==> src/rtl/mem_stage.sv <==
// mem_stage: memory-access stage between execute and writeback.
// One data-memory transaction per load/store, one writeback per instruction.
module mem_stage #(
  parameter int WIDTH     = 32,
  parameter int REG_WIDTH = 5
) (
  input  logic                 clk,
  input  logic                 reset,
  input  logic                 ex_valid,
  output logic                 ex_ready,
  input  logic                 ex_is_load,
  input  logic                 ex_is_store,
  input  logic [2:0]           ex_funct3,
  input  logic [WIDTH-1:0]     ex_result,
  input  logic [WIDTH-1:0]     ex_rs2,
  input  logic [REG_WIDTH-1:0] ex_rd,
  input  logic                 ex_rd_we,
  output logic                 dmem_req,
  output logic                 dmem_we,
  output logic [WIDTH-1:0]     dmem_addr,
  output logic [WIDTH-1:0]     dmem_wdata,
  output logic [3:0]           dmem_wstrb,
  input  logic                 dmem_ack,
  input  logic [WIDTH-1:0]     dmem_rdata,
  output logic                 wb_valid,
  output logic                 wb_we,
  output logic [REG_WIDTH-1:0] wb_rd,
  output logic [WIDTH-1:0]     wb_data,
  output logic                 mem_err
);

  typedef enum logic {IDLE, MEM} state_t;

  state_t               state;
  logic [2:0]           f3_q;
  logic [1:0]           off_q;
  logic [REG_WIDTH-1:0] rd_q;
  logic                 rd_we_q;

  logic                 is_mem;
  logic                 f3_ok;
  logic                 misal;
  logic                 err;
  logic [1:0]           a;
  logic [WIDTH-1:0]     st_wdata;
  logic [3:0]           st_wstrb;
  logic [7:0]           ld_byte;
  logic [15:0]          ld_half;
  logic [WIDTH-1:0]     ld_data;

  assign ex_ready = (state == IDLE);
  assign is_mem   = ex_is_load | ex_is_store;
  assign a        = ex_result[1:0];

  // Access legality: funct3 encoding, alignment and load/store conflict.
  always_comb begin
    f3_ok = 1'b0;
    misal = 1'b0;
    case (ex_funct3)
      3'b000, 3'b001, 3'b010: f3_ok = 1'b1;
      3'b100, 3'b101:         f3_ok = ex_is_load & ~ex_is_store;
      default:                f3_ok = 1'b0;
    endcase
    case (ex_funct3[1:0])
      2'b01:   misal = a[0];
      2'b10:   misal = (a != 2'b00);
      default: misal = 1'b0;
    endcase
    err = (ex_is_load & ex_is_store) | (is_mem & (~f3_ok | misal));
  end

  // Store lane replication and byte strobes.
  always_comb begin
    st_wdata = ex_rs2;
    st_wstrb = 4'b1111;
    case (ex_funct3[1:0])
      2'b00: begin
        st_wdata = {4{ex_rs2[7:0]}};
        st_wstrb = 4'b0001 << a;
      end
      2'b01: begin
        st_wdata = {2{ex_rs2[15:0]}};
        st_wstrb = 4'b0011 << a;
      end
      default: begin
        st_wdata = ex_rs2;
        st_wstrb = 4'b1111;
      end
    endcase
  end

  // Load lane selection and sign/zero extension.
  always_comb begin
    case (off_q)
      2'd0:    ld_byte = dmem_rdata[7:0];
      2'd1:    ld_byte = dmem_rdata[15:8];
      2'd2:    ld_byte = dmem_rdata[23:16];
      default: ld_byte = dmem_rdata[31:24];
    endcase
    ld_half = off_q[1] ? dmem_rdata[31:16] : dmem_rdata[15:0];
    case (f3_q)
      3'b000:  ld_data = {{(WIDTH-8){ld_byte[7]}}, ld_byte};
      3'b001:  ld_data = {{(WIDTH-16){ld_half[15]}}, ld_half};
      3'b100:  ld_data = {{(WIDTH-8){1'b0}}, ld_byte};
      3'b101:  ld_data = {{(WIDTH-16){1'b0}}, ld_half};
      default: ld_data = dmem_rdata;
    endcase
  end

  // Control FSM with registered memory request and writeback record.
  always_ff @(posedge clk) begin
    if (reset) begin
      state      <= IDLE;
      f3_q       <= '0;
      off_q      <= '0;
      rd_q       <= '0;
      rd_we_q    <= 1'b0;
      dmem_req   <= 1'b0;
      dmem_we    <= 1'b0;
      dmem_addr  <= '0;
      dmem_wdata <= '0;
      dmem_wstrb <= '0;
      wb_valid   <= 1'b0;
      wb_we      <= 1'b0;
      wb_rd      <= '0;
      wb_data    <= '0;
      mem_err    <= 1'b0;
    end else begin
      wb_valid <= 1'b0;
      wb_we    <= 1'b0;
      mem_err  <= 1'b0;
      case (state)
        IDLE: begin
          if (ex_valid) begin
            if (err) begin
              wb_valid <= 1'b1;
              mem_err  <= 1'b1;
              wb_rd    <= ex_rd;
              wb_data  <= ex_result;
            end else if (is_mem) begin
              state      <= MEM;
              f3_q       <= ex_funct3;
              off_q      <= a;
              rd_q       <= ex_rd;
              rd_we_q    <= ex_rd_we;
              dmem_req   <= 1'b1;
              dmem_we    <= ex_is_store;
              dmem_addr  <= {ex_result[WIDTH-1:2], 2'b00};
              dmem_wdata <= ex_is_store ? st_wdata : '0;
              dmem_wstrb <= ex_is_store ? st_wstrb : 4'b0000;
            end else begin
              wb_valid <= 1'b1;
              wb_we    <= ex_rd_we & (ex_rd != '0);
              wb_rd    <= ex_rd;
              wb_data  <= ex_result;
            end
          end
        end
        MEM: begin
          if (dmem_ack) begin
            state    <= IDLE;
            dmem_req <= 1'b0;
            wb_valid <= 1'b1;
            wb_rd    <= rd_q;
            if (dmem_we) begin
              wb_data <= '0;
            end else begin
              wb_we   <= rd_we_q & (rd_q != '0);
              wb_data <= ld_data;
            end
          end
        end
        default: state <= IDLE;
      endcase
    end
  end

endmodule

==> config.mk <==
export PLATFORM = asap7
export DESIGN_NAME = mem_stage
export DESIGN_NICKNAME = d
export VERILOG_FILES = /design/src/rtl/mem_stage.sv
export SDC_FILE = /design/constraint.sdc
export NUM_CORES = 1
export LEC_CHECK = 0
export ABC_AREA = 1
export ABC_CLOCK_PERIOD_IN_PS = 290
export BUFFER_PORTS_ARGS = -buffer_cell BUFx3_ASAP7_75t_R
export CAP_MARGIN = 10
export CORE_MARGIN = 1.5
export CORE_UTILIZATION = 50
export CORNER = TC
export DETAILED_ROUTE_END_ITERATION = 7
export GPL_TIMING_DRIVEN = 0
export PLACE_DENSITY = 0.76
export REMOVE_ABC_BUFFERS = 1
export SYNTH_ARGS = -nofsm -noshare
export SYNTH_HDL_FRONTEND = slang
export SYNTH_SLANG_ARGS = --single-unit
==> constraint.sdc <==
# times in ps, capacitances in fF
create_clock -name clk -period 290 [get_ports clk]
set_input_delay 14.5 -clock clk [delete_from_list [all_inputs] [get_ports clk]]
set_output_delay 14.5 -clock clk [all_outputs]
set_load 3 [all_outputs]
==> results.json, run 1 <==
{
  "grt-ovfl-total": 0,
  "p_leak_nw": 168,
  "drc": 0,
  "synth_top_area_cell": "DFFHQNx1",
  "min_period_over_period": 0.993,
  "hold_start": "ex_is_load",
  "n_antenna_cell": 0,
  "critPathCaptureType": "register",
  "hpwl_mm": 2.09,
  "ys.flop_type": "DFFHQNx1",
  "die_h_um": 18.0,
  "dp_slack_ps": -211,
  "cp_max_fo": 5,
  "tritoncts": "built",
  "fin_cells": 1588,
  "placed_area_um2": 135,
  "yosysWarnings": 1,
  "final_area_um2": 167,
  "timing.final.crit_period_ps": 288,
  "fin_nets": 1576,
  "synth-simple-area-share": 0.220,
  "ant_nets": 0,
  "hold_viol_final": 0,
  "synth_compound_area_frac": 0.360,
  "via_per_inst": 6.51,
  "routed_wl_mm": 3.27,
  "synthXorXnorAreaFrac": 0,
  "setup_viol": 0,
  "drv_cap": 0,
  "ys_ff_latch": 120,
  "vias": 10345,
  "critical_path.top_delay_family": "buffers and inverters",
  "ys_types": 27,
  "maxSlewViolCount": 0,
  "outcome": "finished, final reports clean",
  "p_per_area_nw_per_um2": 9470,
  "rsz0062_at_grt": "yes",
  "fp.dieW_um": 18.0,
  "hold_path.class": "input pin to register",
  "cts_made_buffers": 17,
  "htree_levels": 4,
  "crit_required_ps": 357,
  "first_iter_violations": 133,
  "ir_drop_mv": 5.36,
  "grt_pass1_vias": 9756,
  "crit_chain": "BUFx6f > BUFx12f > OA21x2 > AOI21x1 > BUFx3 > BUFx12f > BUFx6f > OAI21x1 > AOI21x1",
  "place_congestion": 0.580,
  "total_power_mw": 1.58,
  "worst_path_largest_cell_delay_ps": 78,
  "startpoint": "state",
  "syn_area_um2": 113,
  "yosysTopAreaCellShare": 0.311,
  "arrival_ps": 355,
  "async_reset_ff_frac": 0,
  "track_usage": 0.119,
  "grt_max_degree": 38,
  "wire_per_inst_um": 2.06,
  "drt_first_pass_iters": 4,
  "coreArea_um2": 222,
  "netlist_instances": 973,
  "drive_above_1_share": 0.466,
  "relSlewSlack": 0.145,
  "clkSlewWorstSetupHoldPaths_ps": 14,
  "root_buffer": "BUFx4",
  "crit_slowest_cell": "DFFHQNx3",
  "setup.worst_path.start_class": "register",
  "dp.cells": 1255,
  "core.rowCount": 55,
  "synthTopCellsByArea": "DFFHQNx1 (31%), AOI21x1 (16%), OAI21x1 (15%)",
  "io_buffers": 219,
  "die_area_um2": 324,
  "clock_skew_ps": 5.05,
  "start_util": 0.507,
  "worstReg2RegStart": "state",
  "path_buf_inv": 5,
  "synth_area_per_cell_um2": 0.116,
  "yosysSeqAreaShare": 0.311,
  "worstMarginPinSlew_ps": 274,
  "cts.sinks": 120,
  "synth_comb_area_leader": "compound AO/OA/AOI/OAI gates",
  "boundaryPins": 222,
  "path_class": "register to register",
  "grt_pass1_wl_mm": 4.94,
  "clk_path_buf_depth": 2,
  "synth_fa_ha_area_frac": 0,
  "insertion_delay_ps": 83,
  "post-route-worst-setup-slack_ps": 2.04,
  "reg2reg_slack_ps": 2,
  "fmax_ghz": 3.47,
  "area_growth_pct": 48.0
}
-- registers in the layout (all words and copies together) (netlist names) --
signal	cells
dmem_we	1
dmem_wstrb	4
wb_data	32
dmem_wdata	32
rd_q	5
rd_we_q	1
wb_we	1
state	1
dmem_req	1
wb_valid	1
wb_rd	5
f3_q	3
mem_err	1
dmem_addr	30
off_q	2
-- cell type report --
| class | instances | area [um^2] |
|---|---|---|
| multi-input cells | 629 | 66.0 |
| fillers | 1049 | 55.4 |
| repair buffers | 543 | 49.7 |
| flip-flops and latches | 120 | 35.1 |
| inverters | 152 | 7.03 |
| clock buffers | 25 | 5.03 |
| well taps | 110 | 3.21 |
| clock inverters | 7 | 0.598 |
| tie cells | 2 | 0.0875 |
-- per-layer routing --
metal | vias to the layer above | wire [um] | GRT usage
M1 | 4067 | - | -
M2 | 5447 | 1100 | 0.249
M3 | 720 | 1630 | 0.248
M4 | 111 | 446 | 0.0531
M5 | 0 | 102 | 0.0276
M6 | 0 | 0 | 0
M7 | - | 0 | 0
-- cell families (layout without fill, tap and decap cells) --
| group | Yosys count | after routing |
|---|---|---|
| simple gates | 277 | 278 |
| compound gates | 351 | 351 |
| buf+inv | 224 | 727 |
| other cells | 1 | 2 |
| flops | 120 | 120 |
-- synthesized netlist by cell type, types with 2 or more instances --
master and n:
BUFx2 62, NOR2x1 43, AO21x1 9, BUFx6f 3, NAND2x2 2, AOI22x1 11, BUFx3 6, DFFHQNx1 120
NAND2x1 159, OR3x1 10, OA21x2 34, INVx2 2, AOI21x1 154, INVx1 148, OAI21x1 143, AND2x2 56
-- final timing paths --
check                               endpoint  cells past startpoint
worst max-delay path              wb_data[5]                      9
worst max register to register    wb_data[5]                      9
worst min register to register  dmem_addr[4]                      3
worst min-delay path                 mem_err                      6
-- tightest hold or removal path, delay by kind of cell --
kind,cells,cell delay (ps)
buffers and inverters,2,34
AND/OR/NAND/NOR,4,49
-- metrics by stage --
stage               hold WS (ps)  utilization  setup TNS (ps)
floorplan                   9.21            -          -96101
global placement            41.4        0.583         -127411
detailed placement          42.1        0.610          -17543
CTS                         1.20        0.734           -33.7
global route                1.89        0.751           -40.8
finish                      3.32        0.751               0
-- layout by cell type (no fill, tap or decap), drive strengths merged --
cell,n
BUF,568
NAND2,161
INV,159
AOI21,154
OAI21,143
DFFHQN,120
AND2,56
NOR2,45
OA21,34
AOI22,11
OR3,10
AO21,9
TIELO,2
NOR3,1
AND4,1
AND3,1
OR5,1
NAND3,1
OR2,1
-- power breakdown --
part / switching (mW) / internal, mW / leakage [nW] / total (mW)
registers: 0.00832 / 0.526 / 26.9 / 0.535
clock network: 0.223 / 0.368 / 8.18 / 0.591
logic: 0.237 / 0.217 / 133 / 0.454
total: 0.468 / 1.11 / 168 / 1.58
-- what timing repair did --
action                                  CTS  global route
gates cloned                              4             5
endpoints found under the setup margin  121           111
resized for setup                        25            41
hold endpoints to repair                119             0
hold buffers                            256             0
pin swaps                                 4             6
setup buffers                            20            20
Power figures use the tool's default switching activity.
==> run 2, diff against run 1 <==
BUFFER_PORTS_ARGS = -buffer_cell BUFx2_ASAP7_75t_R   (was -buffer_cell BUFx3_ASAP7_75t_R)
==> run 2 against run 1 <==
- largest power group unchanged
- design area shrank 2.8%
- setup slack lost 0.78 ps
- clock-buffer cell count is the same
- flip-flop and latch count is the same
- fmax shrank 0.27%
- register-to-register slack gained 7 ps
- largest cell class unchanged
- clock skew grew 0.96 ps
- global-route usage shrank 0.076 points
- utilization shrank 2.1 points
- power shrank 2.1%
- non-clock buffer count shrank 3
- combinational power shrank 5.9%
==> results.json, run 2 (same netlist as run 1, synthesis figures left out) <==
{
  "outcome": "finished, final reports clean",
  "coreArea_um2": 222,
  "hold_viol_final": 0,
  "io_buffers": 219,
  "multi_input_area_um2": 66.0,
  "seqPwrFrac": 0.346,
  "grt_pass1_wl_mm": 4.96,
  "arrival_ps": 349,
  "maxSlewViolCount": 0,
  "nFillCells": 1123,
  "power.share.switching": 0.301,
  "fin_nets": 1572,
  "place_congestion": 0.580,
  "die_area_um2": 324,
  "relSlewSlack": 0.136,
  "hpwl_mm": 2.07,
  "ant_nets": 0,
  "wire_per_inst_um": 2.02,
  "grt-ovfl-total": 0,
  "min_period_over_period": 0.996,
  "p_switching_mw": 0.465,
  "total_power_mw": 1.55,
  "path_buf_inv": 5,
  "timing.final.crit_period_ps": 289,
  "final_cell_mix": "BUFx2 (470), AOI21x1 (154), NAND2x1 (146)",
  "ir_drop_mv": 4.43,
  "dr_wl_m3_mm": 1.57,
  "final_common_cell": "BUFx2",
  "worstMarginPinSlew_ps": 277,
  "insertion_delay_ps": 84,
  "grt_max_degree": 46,
  "internal_power_mw": 1.08,
  "seqCellArea_um2": 35.1,
  "clkSlewWorstSetupHoldPaths_ps": 15,
  "critPathCaptureType": "register",
  "highest_layer": "M5",
  "cts_made_buffers": 17,
  "path_class": "input pin to register",
  "p_comb_frac": 0.277,
  "worst_path_largest_cell_delay_ps": 42,
  "tritoncts": "built",
  "area_growth_pct": 43.8,
  "drc": 0,
  "vias": 10422,
  "via_per_inst": 6.58,
  "drive_above_1_share": 0.470,
  "n_antenna_cell": 0,
  "placed_area_um2": 132,
  "final_util": 0.729,
  "boundaryPins": 222,
  "crit_chain": "BUFx3 > INVx5 > NAND2x2 > NOR2x1 > NOR3x2 > NAND2x2 > BUFx16f > NOR2x2 > BUFx3 > BUFx4f > NAND2x1 > AOI21x1",
  "fp.dieW_um": 18.0,
  "dr_wl_m4_um": 429,
  "first_iter_violations": 145,
  "cp_max_fo": 24,
  "p_leak_nw": 155,
  "crit_slowest_cell": "BUFx3",
  "htree_levels": 4,
  "core.rowCount": 55,
  "grt_pass1_vias": 9815,
  "track_usage": 0.118,
  "reg.largest.list": "dmem_wdata: 32 flops, wb_data: 32 flops, dmem_addr: 30 flops",
  "setup.worst_path.start_class": "input pin",
  "rsz0062_at_grt": "yes",
  "final_area_um2": 162,
  "setup_viol": 0,
  "critical_path.top_delay_family": "buffers and inverters",
  "root_buffer": "BUFx4",
  "finalSetupTns_ps": 0,
  "drv_cap": 0,
  "cts.sinks": 120,
  "hold_path.class": "input pin to register",
  "p_per_area_nw_per_um2": 9540,
  "clk_path_buf_depth": 2,
  "fmax_ghz": 3.46,
  "crit_required_ps": 350,
  "wl_m2_mm": 1.13,
  "routed_wl_mm": 3.21,
  "start_util": 0.507,
  "die_h_um": 18.0,
  "clock_skew_ps": 6.01,
  "drt_first_pass_iters": 3,
  "clock_power_share": 0.378
}
==> run 2: cell count changes in the layout (fill, tap and decap cells not counted), moves of 3 or more <==
cell     previous run  this run
NAND2x2             9        15
AND2x2             53        56
BUFx12f            12         7
AND2x4              3         0
BUFx2             258       470
BUFx6f             12         5
BUFx3             241        38
NAND2x1           152       146
==> run 2: worst paths after layout <==
check / from / end / slack [ps] / cells past startpoint
setup / recovery: ex_funct3[1] / dmem_addr[18] / 1 / 12
hold / removal: dmem_rdata[9] / wb_data[9] / 2 / 6
setup reg to reg: state / wb_data[12] / 9 / 9
hold reg to reg: dmem_wdata[22] / dmem_wdata[22] / 63 / 3
==> run 2: timing repair <==
| item | 4_1_cts | 5_1_grt |
|---|---|---|
| endpoints found under the setup margin | 120 | 111 |
| pin swaps | 6 | 6 |
| setup buffers | 26 | 19 |
| gates cloned | 4 | 1 |
| hold endpoints to repair | 115 | 0 |
| hold buffers | 251 | 0 |
| resized for setup | 44 | 10 |
==> run 2: area by class of cell <==
class / instances / area share
clock buffers: 25 / 0.0305
clock inverters: 7 / 0.00378
inverters: 152 / 0.0437
multi-input cells: 628 / 0.408
flip-flops and latches: 120 / 0.216
well taps: 110 / 0.0198
tie cells: 2 / 0.000540
repair buffers: 540 / 0.277
==> run 2: metrics by stage <==
stage / hold slack [ps] / std cells / setup WS [ps]
after floorplan: 9.21 / 902 / -849
after global placement: 43.5 / 1231 / -1162
after detailed placement: 43.7 / 1255 / -194
after CTS: 0.609 / 1566 / -9.54
after global routing: 1.13 / 1584 / -0.220
final: 1.71 / 1584 / 1.26
==> run 2: power by group through the flow <==
stage	logic [mW]	registers, mW	clock network (mW)
after global routing	0.445	0.535	0.601
after floorplan	0.216	0.551	0
after detailed placement	0.335	0.551	0
after CTS	0.419	0.535	0.588
after global placement	0.318	0.552	0
final	0.427	0.534	0.583
==> run 2: routing by layer <==
metal | vias to the layer above | track usage
M1 | 4058 | -
M2 | 5542 | 0.253
M3 | 713 | 0.245
M4 | 109 | 0.0513
M5 | 0 | 0.0237
M6 | 0 | 0
M7 | - | 0
==> run 2: worst reg2reg max path, stage delays in order, from the launching register on <==
cell and delay, ps:
DFFHQNx3 73, BUFx6f 25, NAND2x2 20, OA21x2 29, AOI21x1 19, BUFx10 33, BUFx12f 21, INVx11 19
NAND2x2 12, AOI21x1 12
==> run 3, diff against run 2 <==
==> constraint.sdc (replaced) <==
# times in ps, capacitances in fF
create_clock -name clk -period 290 [get_ports clk]
set_input_delay 29 -clock clk [delete_from_list [all_inputs] [get_ports clk]]
set_output_delay 29 -clock clk [all_outputs]
set_load 3 [all_outputs]
==> run 3 against run 2 <==
- die area unchanged
- first-iteration DRC count down 20%
- final cell count down 6.7%
- combinational power down 6.6%
- register-to-register slack worse by 9 ps
- sequential power about the same
- clock-buffer cell count unchanged
- flip-flop and latch count unchanged
- largest cell class unchanged
==> results.json, run 3 (same netlist as run 1, synthesis figures left out) <==
{
  "worst_path_largest_cell_delay_ps": 77,
  "arrival_ps": 357,
  "hold_path.class": "input pin to register",
  "clock_power_share": 0.383,
  "crit_slowest_cell": "DFFHQNx3",
  "place_congestion": 0.580,
  "final_common_cell": "BUFx2",
  "crit_chain": "BUFx16f > NAND2x2 > OA21x2 > AOI21x1 > BUFx10 > BUFx12f > BUFx12f > BUFx3 > AOI21x1",
  "p_comb_frac": 0.264,
  "crit_required_ps": 357,
  "hold_start": "ex_result[18]",
  "start_util": 0.507,
  "grt_pass1_vias": 9089,
  "die_h_um": 18.0,
  "internal_power_mw": 1.06,
  "maxSlewViolCount": 0,
  "n_antenna_cell": 0,
  "fp.dieW_um": 18.0,
  "post-route-worst-setup-slack_ps": 0.130,
  "min_period_over_period": 1.00,
  "dp_slack_ps": -208,
  "drc": 0,
  "drive_above_1_share": 0.429,
  "clkSlewWorstSetupHoldPaths_ps": 14,
  "root_buffer": "BUFx4",
  "holdPathEnd": "wb_data[18]",
  "wire_per_inst_um": 2.03,
  "final_cell_mix": "BUFx2 (377), AOI21x1 (154), NAND2x1 (146)",
  "p_leak_nw": 147,
  "outcome": "finished, final reports clean",
  "holdWs_ps": 2.81,
  "routed_wl_mm": 3.00,
  "setup_viol": 0,
  "clock_skew_ps": 4.98,
  "setup.worst_path.start_class": "register",
  "grt-ovfl-total": 0,
  "wl_m2_mm": 1.07,
  "drt_first_pass_iters": 4,
  "worstMarginPinSlew_ps": 273,
  "multi_input_area_um2": 66.1,
  "drv_cap": 0,
  "hold_viol_final": 0,
  "ir_drop_mv": 4.40,
  "coreArea_um2": 222,
  "startpoint": "state",
  "nFillCells": 1197,
  "insertion_delay_ps": 83,
  "io_buffers": 219,
  "cts.sinks": 120,
  "p_per_area_nw_per_um2": 9810,
  "grt_max_degree": 39,
  "timing.final.crit_period_ps": 290,
  "rr_worst_depth": 9,
  "cts_made_buffers": 17,
  "dr_wl_m4_um": 412,
  "seqCellArea_um2": 35.1,
  "ant_nets": 0,
  "hpwl_mm": 2.07,
  "cp_max_fo": 8,
  "whs_path_depth": 5,
  "fmax_ghz": 3.45,
  "dr_wl_m3_mm": 1.43,
  "htree_levels": 4,
  "grt_pass1_wl_mm": 4.65,
  "die_area_um2": 324,
  "first_iter_violations": 116,
  "clk_path_buf_depth": 2,
  "core.rowCount": 55,
  "via_per_inst": 6.56,
  "p_switching_mw": 0.453,
  "seqPwrFrac": 0.353,
  "track_usage": 0.112,
  "critPathCaptureType": "register",
  "power.share.switching": 0.299,
  "reg2reg_slack_ps": 0.1,
  "final_util": 0.695,
  "reg.largest.list": "dmem_wdata: 32 flops, wb_data: 32 flops, dmem_addr: 30 flops",
  "placed_area_um2": 132,
  "fin_nets": 1466,
  "vias": 9703,
  "area_growth_pct": 37.1,
  "final_area_um2": 154,
  "path_class": "register to register",
  "r2r-end": "wb_data[2]",
  "relSlewSlack": 0.148,
  "rsz0062_at_grt": "yes",
  "boundaryPins": 222,
  "tritoncts": "built",
  "worstReg2RegStart": "state"
}
[run 3: worst max-delay path by stage]
| stage | endpoint | cells past startpoint |
|---|---|---|
| after floorplan | dmem_addr[10] | 4 |
| after global placement | f3_q[0] | 4 |
| after detailed placement | dmem_addr[11] | 12 |
| after CTS | wb_data[4] | 7 |
| after global routing | wb_data[2] | 9 |
| final | wb_data[2] | 9 |
[run 3: power groups by stage]
stage,combinational [mW],sequential [mW],clock [mW]
after floorplan,0.216,0.551,0
after global placement,0.318,0.552,0
after detailed placement,0.335,0.551,0
after CTS,0.385,0.535,0.588
after global routing,0.417,0.535,0.601
final,0.399,0.534,0.580
[run 3: final cells by class]
cell class                 instances  area share
clock buffer                      25      0.0320
clock inverter                     7     0.00397
inverter                         152      0.0460
multi-input combinational        628       0.428
sequential                       120       0.227
tap                              110      0.0208
tie                                2    0.000567
timing repair buffer             434       0.242
[run 3: what timing repair did]
action | 4_1_cts | 5_1_grt
setup buffers | 21 | 14
pin swaps | 5 | 2
hold buffers | 151 | 7
endpoints found under the hold margin | 108 | 7
setup endpoints to repair | 120 | 77
gates resized for setup | 29 | 22
gates cloned | 1 | 0
[run 3: critical path, delay by kind of cell, from the launching register on]
family,cells,cell delay [ps]
AOI/OAI and AO/OA,3,58
buffers and inverters,5,118
DFF,1,77
and+or+nand+nor,1,17
[run 3: stage by stage]
stage	setup TNS (ps)	instances	total power, mW
3_3_place_gp	-128820	1231	0.870
2_1_floorplan	-96101	902	0.767
5_1_grt	-38.2	1478	1.55
3_5_place_dp	-19827	1255	0.886
4_1_cts	0	1458	1.51
6_report	0	1478	1.51
[run 3: metal layers]
| metal | vias up | GRT usage | part of all wire |
|---|---|---|---|
| M1 | 3846 | - | - |
| M2 | 5127 | 0.246 | 0.35 |
| M3 | 622 | 0.220 | 0.48 |
| M4 | 108 | 0.0520 | 0.14 |
| M5 | 0 | 0.0269 | 0.031 |
| M6 | 0 | 0 | 0 |
| M7 | - | 0 | 0 |
